==> src/rtl/lcd_serial_receiver.sv <==
// rtl/lcd_serial_receiver.sv - serial LCD bus snooper with byte FIFO, overflow and frame tracking
module lcd_serial_receiver #(
    parameter int FIFO_DEPTH = 4
) (
    input  logic       clk,
    input  logic       rst_n,
    input  logic [3:0] lcd_in,
    output logic [7:0] rd_data,
    output logic       rd_dc,
    output logic       rd_valid,
    input  logic       rd_ready,
    output logic       overflow,
    input  logic       clr_ovf,
    output logic       frame_abort,
    output logic [7:0] frame_bytes
);

    localparam int AW = (FIFO_DEPTH > 1) ? $clog2(FIFO_DEPTH) : 1;
    localparam logic [AW:0]   FULL_CNT = (AW + 1)'(FIFO_DEPTH);
    localparam logic [AW:0]   CNT_ONE  = (AW + 1)'(1);
    localparam logic [AW-1:0] PTR_ONE  = AW'(1);

    // lcd_in = {CS, SCL, A0, SI}; idle bus is CS high, SCL high
    logic [3:0] sync1;
    logic [3:0] sync2;
    logic       scl_prev;
    logic       cs_prev;

    logic       cs_s;
    logic       scl_s;
    logic       a0_s;
    logic       si_s;

    assign cs_s  = sync2[3];
    assign scl_s = sync2[2];
    assign a0_s  = sync2[1];
    assign si_s  = sync2[0];

    logic [7:0] shreg;
    logic [2:0] bit_cnt;

    logic [8:0]    mem [FIFO_DEPTH];
    logic [AW-1:0] wr_ptr;
    logic [AW-1:0] rd_ptr;
    logic [AW:0]   count;

    logic scl_rise;
    logic cs_rise;
    logic cs_fall;
    logic shift_en;
    logic push_req;
    logic full;
    logic pop;
    logic push_ok;

    assign scl_rise = scl_s & ~scl_prev;
    assign cs_rise  = cs_s & ~cs_prev;
    assign cs_fall  = ~cs_s & cs_prev;
    assign shift_en = scl_rise & ~cs_s;
    assign push_req = shift_en & (bit_cnt == 3'd7);
    assign full     = (count == FULL_CNT);
    assign rd_valid = (count != '0);
    assign pop      = rd_valid & rd_ready;
    // a full FIFO still accepts when the head leaves in the same cycle
    assign push_ok  = push_req & (~full | pop);
    assign rd_data  = mem[rd_ptr][7:0];
    assign rd_dc    = mem[rd_ptr][8];

    // two-flop synchronizers plus edge-detect history for SCL and CS
    always_ff @(posedge clk or negedge rst_n) begin
        if (!rst_n) begin
            sync1    <= 4'b1100;
            sync2    <= 4'b1100;
            scl_prev <= 1'b1;
            cs_prev  <= 1'b1;
        end else begin
            sync1    <= lcd_in;
            sync2    <= sync1;
            scl_prev <= scl_s;
            cs_prev  <= cs_s;
        end
    end

    // MSB-first shifter; a CS rise throws away whatever partial byte is held
    always_ff @(posedge clk or negedge rst_n) begin
        if (!rst_n) begin
            shreg   <= 8'h00;
            bit_cnt <= 3'd0;
        end else if (cs_rise) begin
            shreg   <= 8'h00;
            bit_cnt <= 3'd0;
        end else if (shift_en) begin
            shreg   <= {shreg[6:0], si_s};
            bit_cnt <= bit_cnt + 3'd1;
        end
    end

    // FIFO storage and pointers; entry is {A0, byte}
    always_ff @(posedge clk or negedge rst_n) begin
        if (!rst_n) begin
            for (int i = 0; i < FIFO_DEPTH; i++) begin
                mem[i] <= 9'h000;
            end
            wr_ptr <= '0;
            rd_ptr <= '0;
        end else begin
            if (push_ok) begin
                mem[wr_ptr] <= {a0_s, shreg[6:0], si_s};
                wr_ptr      <= wr_ptr + PTR_ONE;
            end
            if (pop) begin
                rd_ptr <= rd_ptr + PTR_ONE;
            end
        end
    end

    // occupancy count; simultaneous push and pop leaves it unchanged
    always_ff @(posedge clk or negedge rst_n) begin
        if (!rst_n) begin
            count <= '0;
        end else begin
            case ({push_ok, pop})
                2'b10:   count <= count + CNT_ONE;
                2'b01:   count <= count - CNT_ONE;
                default: count <= count;
            endcase
        end
    end

    // sticky overflow; a new drop wins over a coincident clear
    always_ff @(posedge clk or negedge rst_n) begin
        if (!rst_n) begin
            overflow <= 1'b0;
        end else if (push_req && full && !pop) begin
            overflow <= 1'b1;
        end else if (clr_ovf) begin
            overflow <= 1'b0;
        end
    end

    // frame bookkeeping: abort pulse on a cut-short byte, saturating byte count per frame
    always_ff @(posedge clk or negedge rst_n) begin
        if (!rst_n) begin
            frame_abort <= 1'b0;
            frame_bytes <= 8'h00;
        end else begin
            frame_abort <= cs_rise && (bit_cnt != 3'd0);
            if (cs_fall) begin
                frame_bytes <= 8'h00;
            end else if (push_req && (frame_bytes != 8'hFF)) begin
                frame_bytes <= frame_bytes + 8'h01;
            end
        end
    end

endmodule

==> config.mk <==
export PLATFORM = asap7
export DESIGN_NAME = lcd_serial_receiver
export DESIGN_NICKNAME = d
export VERILOG_FILES = /design/src/rtl/lcd_serial_receiver.sv
export SDC_FILE = /design/constraint.sdc
export NUM_CORES = 1
export LEC_CHECK = 0
export BUFFER_PORTS_ARGS = -buffer_cell BUFx2_ASAP7_75t_R
export CORE_ASPECT_RATIO = 0.9
export CORE_MARGIN = 1
export CORE_UTILIZATION = 54
export CORNER = WC
export CTS_CLUSTER_SIZE = 28
export DETAILED_ROUTE_END_ITERATION = 6
export PLACE_DENSITY = 0.77
export SLEW_MARGIN = 0
export SYNTH_ARGS = -nofsm -noshare
export SYNTH_HDL_FRONTEND = slang
export SYNTH_SLANG_ARGS = --single-unit
==> constraint.sdc <==
# times in ps, capacitances in fF
create_clock -name clk -period 420 [get_ports clk]
set_input_delay 42 -clock clk [delete_from_list [all_inputs] [get_ports clk]]
set_output_delay 42 -clock clk [all_outputs]
set_load 0.5 [all_outputs]
# Word level (Yosys, flattened, before mapping)
# Cells that the tools add are included.
# totals
regBits	73
input_bits	8
out_inout_bits	20
word_cells	71
# op_classes
addsub	6
magnitude_cmp	3
eq_ne	5
mux	15
n_bitwise	14
reduce_logical	12
# op_table
op	n
36-bit bitwise mux	1
9-bit two-way mux	3
9-bit binary-select mux with 2-bit select	1
9-bit demux with 2-bit select	1
8-bit two-way mux	2
7-bit two-way mux	2
8-bit by 1-bit adder with 8-bit output (second input constant)	1
8-bit != test (second input constant)	1
2-bit nonzero test	4
1-bit AND	7
3-bit by 1-bit adder with 3-bit output (second input constant)	2
3-bit equality test (second input constant)	2
3-bit greater-or-equal comparator (second input constant)	2
3-bit two-way mux	2
2-bit inverter with 3-bit output	2
3-bit one-hot mux with 2 select lines	1
3-bit nonzero test	2
1-bit logical AND	5
2-bit by 1-bit adder with 2-bit output (second input constant)	2
1-bit inverter	4
3-bit by 1-bit < comparator with 1-bit output (second input constant)	1
3-bit by 1-bit subtractor with 3-bit output (second input constant)	1
2-bit by 1-bit equality test with 1-bit output (second input constant)	1
2-bit equality test (second input constant)	1
3 further kinds	4

# Longest topological paths before layout
# Gate-level depths: netlist of the first run.
# logic_depth
word_depth	7
ltp_mapped	8
mapped_depth_nobuf	5

# Least setup slack after synthesis of the first run
# Ideal clock, no wire load.
# synth_path
path_kind	register to register
start	register bit_cnt[0]
end	register mem[0] in the netlist's numbering
setup_ps	39.9
t_arrival_ps	432.6
t_required_ps	380.1
slack_ps	-52.5
path_stages_with_launch	7
n_path_buf	1
synth_period_minus_slack_ps	472.5
path_cell_list	DFFASRHQNx1 OR3x1 OR4x1 BUFx2 OR4x1 AND2x2 AOI21x1
# synth_between
elab_chain_cells	3
# synth_rtl
item	line_no	text
from (decl)	40	logic [2:0] bit_cnt;
from (signal assigned)	94	bit_cnt <= bit_cnt + 3'd1;
3-bit equality test	60	assign push_req = shift_en & (bit_cnt == 3'd7);
1-bit AND	60	
1-bit AND	65	assign push_ok = push_req & (~full | pop);
to (signal, indexed assignment)	108	mem[wr_ptr] <= {a0_s, shreg[6:0], si_s};
to (decl)	42	logic [8:0] mem [FIFO_DEPTH];
# No other way between the ends.
# A chain may end at the register's enable or synchronous reset.

# Worst setup path in the final report of the first run
# layout_path
start	register rd_ptr[0]
end	output rd_data[0]
# layout_between
elab_chain_cells	4
# layout_rtl
item	line_no	text
from (decl)	44	logic [AW-1:0] rd_ptr;
from (signal assigned)	112	rd_ptr <= rd_ptr + PTR_ONE;
2-bit inverter with 3-bit output (implied by the code)	66	assign rd_data = mem[rd_ptr][7:0];
9-bit binary-select mux with 2-bit select	66	
9-bit two-way mux (2 in a row)	-	
to (decl)	8	output logic [7:0] rd_data,
# No other way between the ends. The select of a mux whose other input is x is not followed.

==> results.cfg, run 1 <==
[sta]
fin_ws_ps = -19.4
fin_crit_ps = 439
finalSetupViolCount = 42
worst_pin_slew_ps = 195
maxSlewViolCount = 0
relSlewSlack = 0.390
fmax_mhz = 2280
rsz0062_at_grt = true
finalHoldViolCount = 0
fin_skew_ps = 10.1
fin_crit_sh = 1.05
hold_slack_ps = 9.47

[min_path]
worstHoldPathType = input pin to asynchronous set/reset pin

[global_routing]
grtUsageTotal = 0.0867
grt_pass1_vias = 3440
grt_pass1_wl_mm = 1.61
grt_max_degree = 39
gr-total-overflow = 0

[yosys]
yosys-top-cells-count = DFFASRHQNx1, INVx1, AND2x2, AOI21x1, BUFx2
synth.most_common_cell = DFFASRHQNx1
synth.area.top_cells = DFFASRHQNx1, AOI21x1, AND2x2
syn_area_um2 = 53.0
synth_top_area_cell = DFFASRHQNx1
synth_seq_area_share = 0.522
async_flop_share = 1.00
syn_inst = 358
avgSynthCellArea_um2 = 0.148
synth_top_flop_cell = DFFASRHQNx1
synth_top_area_share = 0.522
synth.distinct_cells = 26
ys_warn_count = 1
synth_seq_cells = 73

[die]
die_height_um = 11.4
io_pins = 28
start_util = 0.557
dieWidth_um = 12.4
rows = 34
dieArea_um2 = 142
core_um2 = 95.2

[detailed_routing]
routedWlPerCell_um = 1.77
drc_errors = 0
drt_pass1_iterations = 4
initialDrtViolationCount = 122
routed_via_density = 6.53
routed_wl_mm = 1.02
antenna_left = 0
vias = 3764

[finish]
drive_gt1_frac = 0.335
areaGrowthSynthToFinish_pct = 26.5
postLayoutCoreUtil = 0.705
nNetsFinal = 511
antenna_cells = 0

[worst_setup_path]
slowest_delay_ps = 104
crit_chain = BUFx6f, BUFx6f, OA211x2, AO21x1, BUFx2
cp.required_ps = 378
arrival_ps = 397
cp_max_fo = 9
cp-end-kind = output port
crit_path_start_kind = flip-flop
crit_slowest_cell = DFFASRHQNx1
criticalPathCategory = flip-flop to output port
path_common_cell = BUFx6f

[placement]
place.gp.congestion = 0.549
dp_hpwl_um = 666
io_buffers = 27

[clock_tree]
cts_buffer_depth = 2
clkLatencyLatePin_ps = 99
tritoncts = built
root_buffer = BUFx2
cts.clk_slew.worst_paths_ps = 62
h-tree-depth = 3
numCtsBuffers = 9
cts_sinks = 73

[power]
ir_drop_mv = 3.10
p_leak_nw = 752
clockPowerShare = 0.268
internal_power_mw = 0.252
combPwrFrac = 0.376
powerDensity_mw_per_mm2 = 5720
p_switching_mw = 0.131
p_seq_frac = 0.356
p_sw_frac = 0.342

[status]
status = finished with violations
violations = setup timing

[run]
cap_viol_max_count = 0
[final timing paths]
kind	from	to	depth (start not counted)	slack [ps]
worst max-delay path	rd_ptr[0]$_DFFE_PN0P_	rd_data[0]	5	-19
worst min-delay path	rst_n	mem[3]$_DFFE_PN0P_	3	9
worst max register to register	bit_cnt[2]$_DFFE_PN0P_	mem[33]$_DFFE_PN0P_	6	-18
worst min register to register	sync1[2]$_DFF_PN1_	sync2[2]$_DFF_PN1_	1	66
max in group asynchronous	rst_n	shreg[3]$_DFFE_PN0P_	4	275
min in group clk	clr_ovf	overflow$_DFFE_PN0P_	5	10
[metal layers]
metal  track usage  part of all wire  wire (um)  up-vias
M7               0                 0          0        -
M5          0.0254             0.023         23        0
M6               0                 0          0        0
M3           0.181              0.52        533      241
M1               -                 -          -     1394
M4          0.0200              0.10        102       25
M2           0.198              0.35        361     2104
[cell type report]
type | count | area, um2
tie cells | 73 | 3.19
clock inverters | 4 | 0.583
flip-flops and latches | 73 | 27.7
multi-input cells | 210 | 22.2
well taps | 68 | 1.98
clock buffers | 12 | 1.24
inverters | 48 | 2.13
repair buffers | 88 | 8.05
fillers | 486 | 28.1
[cells in the final DEF, fill, tap and decap left out, drive strengths merged, types with 7 or more instances in the layout]
master	instances
AO21	22
AND3	15
OR3	11
AOI21	37
INV	51
AND2	37
NOR2	14
TIEHI	73
OA211	13
BUF	100
DFFASRHQN	73
OR4	12
OAI22	7
NAND2	19
[cell families (layout without fill, tap and decap cells)]
logic type | Yosys count | after routing | synth area share
AND/OR/NAND/NOR | 116 | 119 | 0.201
AO/OA/AOI/OAI | 87 | 87 | 0.184
buffers and inverters | 77 | 152 | 0.0803
flip-flops | 73 | 73 | 0.522
XOR/XNOR | 4 | 4 | 0.0121
other | 1 | 73 | 0.000825
[timing repair]
item	4_1_cts	5_1_grt
hold buffers	17	0
setup buffers	5	5
hold endpoints to repair	44	0
pin swaps	9	11
setup endpoints to repair	54	54
cloned	3	4
resized for setup	21	29
[per-stage QoR]
step	std cells	TNS (ps)	setup WS [ps]	power (mW)	area (um2)
after floorplan	430	-1398	-47.3	0.231	56.2
after global placement	526	-282	-13.8	0.258	60.7
after detailed placement	526	-754	-29.4	0.259	60.7
after CTS	567	-416	-21.0	0.363	65.1
after global routing	576	-936	-37.0	0.398	67.1
final	576	-519	-19.4	0.384	67.1
[power by group through the flow]
stage	registers [mW]	clock network [mW]	logic, mW
finish	0.137	0.103	0.144
global route	0.137	0.108	0.152
CTS	0.137	0.103	0.123
detailed placement	0.140	0	0.119
global placement	0.140	0	0.118
floorplan	0.140	0	0.0913
[critical path: cells and delay by family (launching register included)]
kind / cells / cell delay [ps]
AO/OA/AOI/OAI: 2 / 88
buffers and inverters: 3 / 105
flip-flops: 1 / 104
[sequential cells by signal (all words and copies together), names as in the netlist]
name	flops
wr_ptr	2
scl_prev	1
frame_abort	1
overflow	1
mem	36
rd_ptr	2
shreg	7
frame_bytes	8
sync1	4
count	3
sync2	4
cs_prev	1
bit_cnt	3
No activity file was read; power rests on OpenSTA's default activity.
==> inputs of run 2 (changes only) <==
--- a/config.mk
+++ b/config.mk
@@ -13,6 +13,8 @@
 export CTS_CLUSTER_SIZE = 28
 export DETAILED_ROUTE_END_ITERATION = 6
 export PLACE_DENSITY = 0.77
+export RECOVER_POWER = 25
+export SETUP_SLACK_MARGIN = 30.0
 export SLEW_MARGIN = 0
 export SYNTH_ARGS = -nofsm -noshare
 export SYNTH_HDL_FRONTEND = slang
==> run 2 against run 1 <==
  * Sequential power about the same
  * Via count down 1.6%
  * Final area is 0.35% lower
  * Clock skew decreased by 0.48 ps
  * Maximum frequency grew 0.34%
  * Flip-flop and latch count unchanged
  * Count of clock-buffer cells in the layout down 1
  * The run still ends with setup timing unresolved
  * Worst hold slack better by 2.6 ps
  * Wire length is 2.7% lower
  * Critical path depth unchanged
  * Largest power group unchanged
==> results.cfg, run 2 (synthesis results as in run 1) <==
[global_routing]
grtUsageTotal = 0.0860
grt_max_degree = 39
grt_pass1_vias = 3399
grt_pass1_wl_mm = 1.60
gr-total-overflow = 0

[worst_setup_path]
cp-end-kind = output port
crit_path_start_kind = flip-flop
cp_max_fo = 9
criticalPathCategory = flip-flop to output port
cp_top_family = buffers and inverters
arrival_ps = 396
crit_chain = BUFx6f, BUFx6f, OA211x2, AO21x1, BUFx2
path_common_cell = BUFx6f
crit_slowest_cell = DFFASRHQNx1
path_buf_inv = 3
slowest_delay_ps = 103
cp.required_ps = 378

[clock_tree]
numCtsBuffers = 9
tritoncts = built
cts_buffer_depth = 2
h-tree-depth = 3
cts.clk_slew.worst_paths_ps = 60
root_buffer = BUFx2
cts_sinks = 73
clkLatencyLatePin_ps = 97

[sta]
fin_crit_sh = 1.04
finalHoldViolCount = 0
finalSetupViolCount = 26
maxSlewViolCount = 0
hold_slack_ps = 12.1
relSlewSlack = 0.275
fin_ws_ps = -17.9
rsz0062_at_grt = true
fmax_mhz = 2280
fin_skew_ps = 9.60
fin_setup_tns_ps = -172
worst_pin_slew_ps = 232
fin_crit_ps = 438

[detailed_routing]
antenna_left = 0
routed_wl_um = 992
initialDrtViolationCount = 52
vias = 3705
routedWlPerCell_um = 1.72
drt_pass1_iterations = 4
drc_errors = 0
routed_via_density = 6.41

[finish]
drive_gt1_frac = 0.337
largest_register_ffs = 36
seqCellArea_um2 = 27.7
multiInputGateArea_um2 = 22.3
final_cell_mix = DFFASRHQNx1, TIEHIx1, BUFx2
finalNonFillerCells = 578
nNetsFinal = 513
finalInstanceArea_um2 = 66.8
antenna_cells = 0
reg_top3 = mem (36), frame_bytes (8), shreg (7)
areaGrowthSynthToFinish_pct = 26.0
regMostFlops = mem
fillers = 528

[status]
violations = setup timing
status = finished with violations

[min_path]
worstHoldPathType = input pin to flip-flop

[die]
core_um2 = 95.2
rows = 34
dieArea_um2 = 142
io_pins = 28
dieWidth_um = 12.4
start_util = 0.557
die_height_um = 11.4

[power]
powerDensity_mw_per_mm2 = 5640
combPwrFrac = 0.381
p_seq_frac = 0.362
clockPowerShare = 0.256
p_switching_mw = 0.129
ir_drop_mv = 3.22
p_sw_frac = 0.343
internal_power_mw = 0.247
p_leak_nw = 750

[placement]
io_buffers = 27
dp_slack_ps = -17.9
dpl_cell_area_um2 = 60.8
dp_cells = 529
place.gp.congestion = 0.560
dp_hpwl_um = 665

[run]
cap_viol_max_count = 0
## run 2: path summary, 6_finish.rpt
path,startpoint,depth (start not counted),slack (ps),endpoint
worst min register to register,sync1[0]$_DFF_PN0_,1,65,sync2[0]$_DFF_PN0_
worst max-delay path,rd_ptr[0]$_DFFE_PN0P_,5,-18,rd_data[5]
worst min-delay path,lcd_in[1],4,12,sync1[1]$_DFF_PN0_
min in group asynchronous,rst_n,5,38,sync2[2]$_DFF_PN1_
worst max register to register,bit_cnt[2]$_DFFE_PN0P_,5,-10,mem[11]$_DFFE_PN0P_
max in group asynchronous,rst_n,5,270,mem[23]$_DFFE_PN0P_
## run 2: power by group through the flow
stage	combinational, mW	clock, mW	sequential, mW
floorplan	0.0918	0	0.140
global placement	0.117	0	0.140
detailed placement	0.118	0	0.140
CTS	0.122	0.0975	0.136
global route	0.152	0.101	0.137
finish	0.144	0.0966	0.137
## run 2: layer usage
| metal | GRT usage | wire (um) | up-vias |
|---|---|---|---|
| M1 | - | - | 1401 |
| M2 | 0.207 | 358 | 2051 |
| M3 | 0.170 | 509 | 233 |
| M4 | 0.0228 | 103 | 20 |
| M5 | 0.0240 | 21 | 0 |
| M6 | 0 | 0 | 0 |
| M7 | 0 | 0 | - |
## run 2: repair_timing
action | in CTS | in global routing
setup endpoints to repair | 58 | 59
gates resized for setup | 29 | 25
hold buffers | 19 | 0
hold endpoints to repair | 45 | 0
setup buffers | 3 | 3
pin swaps | 16 | 5
cloned | 5 | 3
## run 2: per-stage QoR
| stage | util | power, mW |
|---|---|---|
| after CTS | 0.686 | 0.356 |
| after floorplan | - | 0.231 |
| after global placement | 0.639 | 0.257 |
| final | 0.702 | 0.377 |
| after global routing | 0.702 | 0.390 |
| after detailed placement | 0.639 | 0.258 |
## run 2: area by class of cell
class / instances / share of cell area
Multi-Input combinational cell: 211 / 0.334
Tie cell: 73 / 0.0478
Inverter: 48 / 0.0316
Timing Repair Buffer: 89 / 0.120
Tap cell: 68 / 0.0297
Clock inverter: 5 / 0.00654
Clock buffer: 11 / 0.0159
Sequential cell: 73 / 0.414
## run 2: tightest hold or removal path: stages
cell and delay (ps):
BUFx2 23, BUFx2 26, BUFx2 26, BUFx2 27
==> inputs of run 3 (changes only) <==
--- a/config.mk
+++ b/config.mk
@@ -15,6 +15,7 @@
 export PLACE_DENSITY = 0.77
 export RECOVER_POWER = 25
 export SETUP_SLACK_MARGIN = 30.0
+export SKIP_CTS_REPAIR_TIMING = 1
 export SLEW_MARGIN = 0
 export SYNTH_ARGS = -nofsm -noshare
 export SYNTH_HDL_FRONTEND = slang
==> run 3 against run 2 <==
  * The flow still finishes with violations (setup timing)
  * Utilization is 0.26 points lower
  * Sequential power hardly changed
  * Clock power hardly changed
  * Register-to-register slack worse by 16 ps
  * Maximum frequency is 1.8% lower
  * Setup slack worse by 8.1 ps
  * Critical endpoint is now mem[16]$_DFFE_PN0P_
  * Highest routed layer unchanged
  * First-iteration DRC count is 37% higher
==> results.cfg, run 3 (synthesis results as in run 1) <==
[detailed_routing]
drt_pass1_iterations = 3
routed_wl_um = 988
drc_errors = 0
antenna_left = 0
initialDrtViolationCount = 71
routedWlPerCell_um = 1.70
vias = 3734
m2Wirelength_um = 364
routed_via_density = 6.44
wl_m4_um = 95
wl_m3_um = 506
routed.top_layer = M5

[worst_setup_path]
slowest_delay_ps = 104
cp.required_ps = 487
arrival_ps = 513
crit_path_start_kind = flip-flop
cp_max_fo = 7
crit_chain = OR3x1, OR4x2, BUFx3, OR4x1, AND2x2, AOI21x1
crit_slowest_cell = DFFASRHQNx1
cp-end-kind = flip-flop
criticalPathCategory = flip-flop to flip-flop

[global_routing]
grt_pass1_vias = 3183
grt_pass1_wl_mm = 1.47
grt_max_degree = 43
grtUsageTotal = 0.0792
gr-total-overflow = 0

[placement]
dp_hpwl_um = 665
io_buffers = 27
dpl_cell_area_um2 = 60.8
place.gp.congestion = 0.560

[die]
core_um2 = 95.2
dieWidth_um = 12.4
rows = 34
io_pins = 28
start_util = 0.557
die_height_um = 11.4
dieArea_um2 = 142

[sta]
maxSlewViolCount = 0
fin_ws_ps = -26.0
hold_slack_ps = 10.5
rsz0062_at_grt = true
fmax_mhz = 2240
fin_crit_sh = 1.06
finalSetupViolCount = 33
worst_pin_slew_ps = 230
fin_skew_ps = 9.65
finalHoldViolCount = 0
relSlewSlack = 0.282
fin_setup_tns_ps = -426
fin_crit_ps = 446

[finish]
postLayoutCoreUtil = 0.700
nNetsFinal = 515
regMostFlops = mem
finalInstanceArea_um2 = 66.6
areaGrowthSynthToFinish_pct = 25.6
final_cell_mix = DFFASRHQNx1, TIEHIx1, BUFx2
seqCellArea_um2 = 27.7
reg_top3 = mem (36), frame_bytes (8), shreg (7)
drive_gt1_frac = 0.334
multiInputGateArea_um2 = 22.1
fillers = 531
antenna_cells = 0
largest_register_ffs = 36

[power]
combPwrFrac = 0.381
ir_drop_mv = 3.17
p_sw_frac = 0.343
clockPowerShare = 0.256
p_leak_nw = 744
p_seq_frac = 0.363
p_switching_mw = 0.129
powerDensity_mw_per_mm2 = 5650
internal_power_mw = 0.247

[clock_tree]
cts.clk_slew.worst_paths_ps = 60
cts_sinks = 73
cts_buffer_depth = 2
root_buffer = BUFx2
numCtsBuffers = 9
clkLatencyLatePin_ps = 98
h-tree-depth = 3
tritoncts = built

[run]
cap_viol_max_count = 0

[status]
status = finished with violations
violations = setup timing

[min_path]
worstHoldPathType = input pin to flip-flop
[run 3: metrics by stage]
stage | setup WS (ps) | power, mW | std cells
finish | -26.0 | 0.376 | 580
global route | -34.9 | 0.390 | 580
CTS | -33.7 | 0.352 | 545
detailed placement | -17.9 | 0.258 | 529
global placement | -7.44 | 0.257 | 529
floorplan | -47.3 | 0.231 | 430
[run 3: final timing paths]
| kind | from | to | slack, ps | cells after the start |
|---|---|---|---|---|
| min in group asynchronous | rst_n | sync2[3]$_DFF_PN1_ | 37 | 5 |
| worst max register to register | bit_cnt[2]$_DFFE_PN0P_ | mem[16]$_DFFE_PN0P_ | -26 | 6 |
| worst min-delay path | lcd_in[1] | sync1[1]$_DFF_PN0_ | 11 | 4 |
| max in group asynchronous | rst_n | mem[23]$_DFFE_PN0P_ | 270 | 5 |
| worst min register to register | sync1[0]$_DFF_PN0_ | sync2[0]$_DFF_PN0_ | 65 | 1 |
| worst max-delay path | bit_cnt[2]$_DFFE_PN0P_ | mem[16]$_DFFE_PN0P_ | -26 | 6 |
[run 3: metal layers]
layer | global-route usage | vias up
M1 | - | 1406
M2 | 0.192 | 2080
M3 | 0.153 | 227
M4 | 0.0234 | 21
M5 | 0.0234 | 0
M6 | 0 | 0
M7 | 0 | -
[run 3: worst max-delay path, delay by kind of cell, from the launching register on]
kind	cells	cell delay, ps
flip-flops	1	104
buffers and inverters	1	40
AND/OR/NAND/NOR	4	252
AO/OA/AOI/OAI	1	19
[run 3: area by class of cell]
class	count	share of cell area
Multi-Input combinational cell	211	0.331
Sequential cell	73	0.416
Tie cell	73	0.0480
Inverter	48	0.0317
Clock inverter	5	0.00657
Tap cell	68	0.0298
Clock buffer	11	0.0160
Timing Repair Buffer	91	0.121
[run 3: power groups by stage]
stage               sequential, mW  combinational [mW]  clock [mW]
finish                       0.137               0.143      0.0965
global route                 0.137               0.152       0.102
CTS                          0.136               0.118      0.0975
detailed placement           0.140               0.118           0
global placement             0.140               0.117           0
floorplan                    0.140              0.0918           0
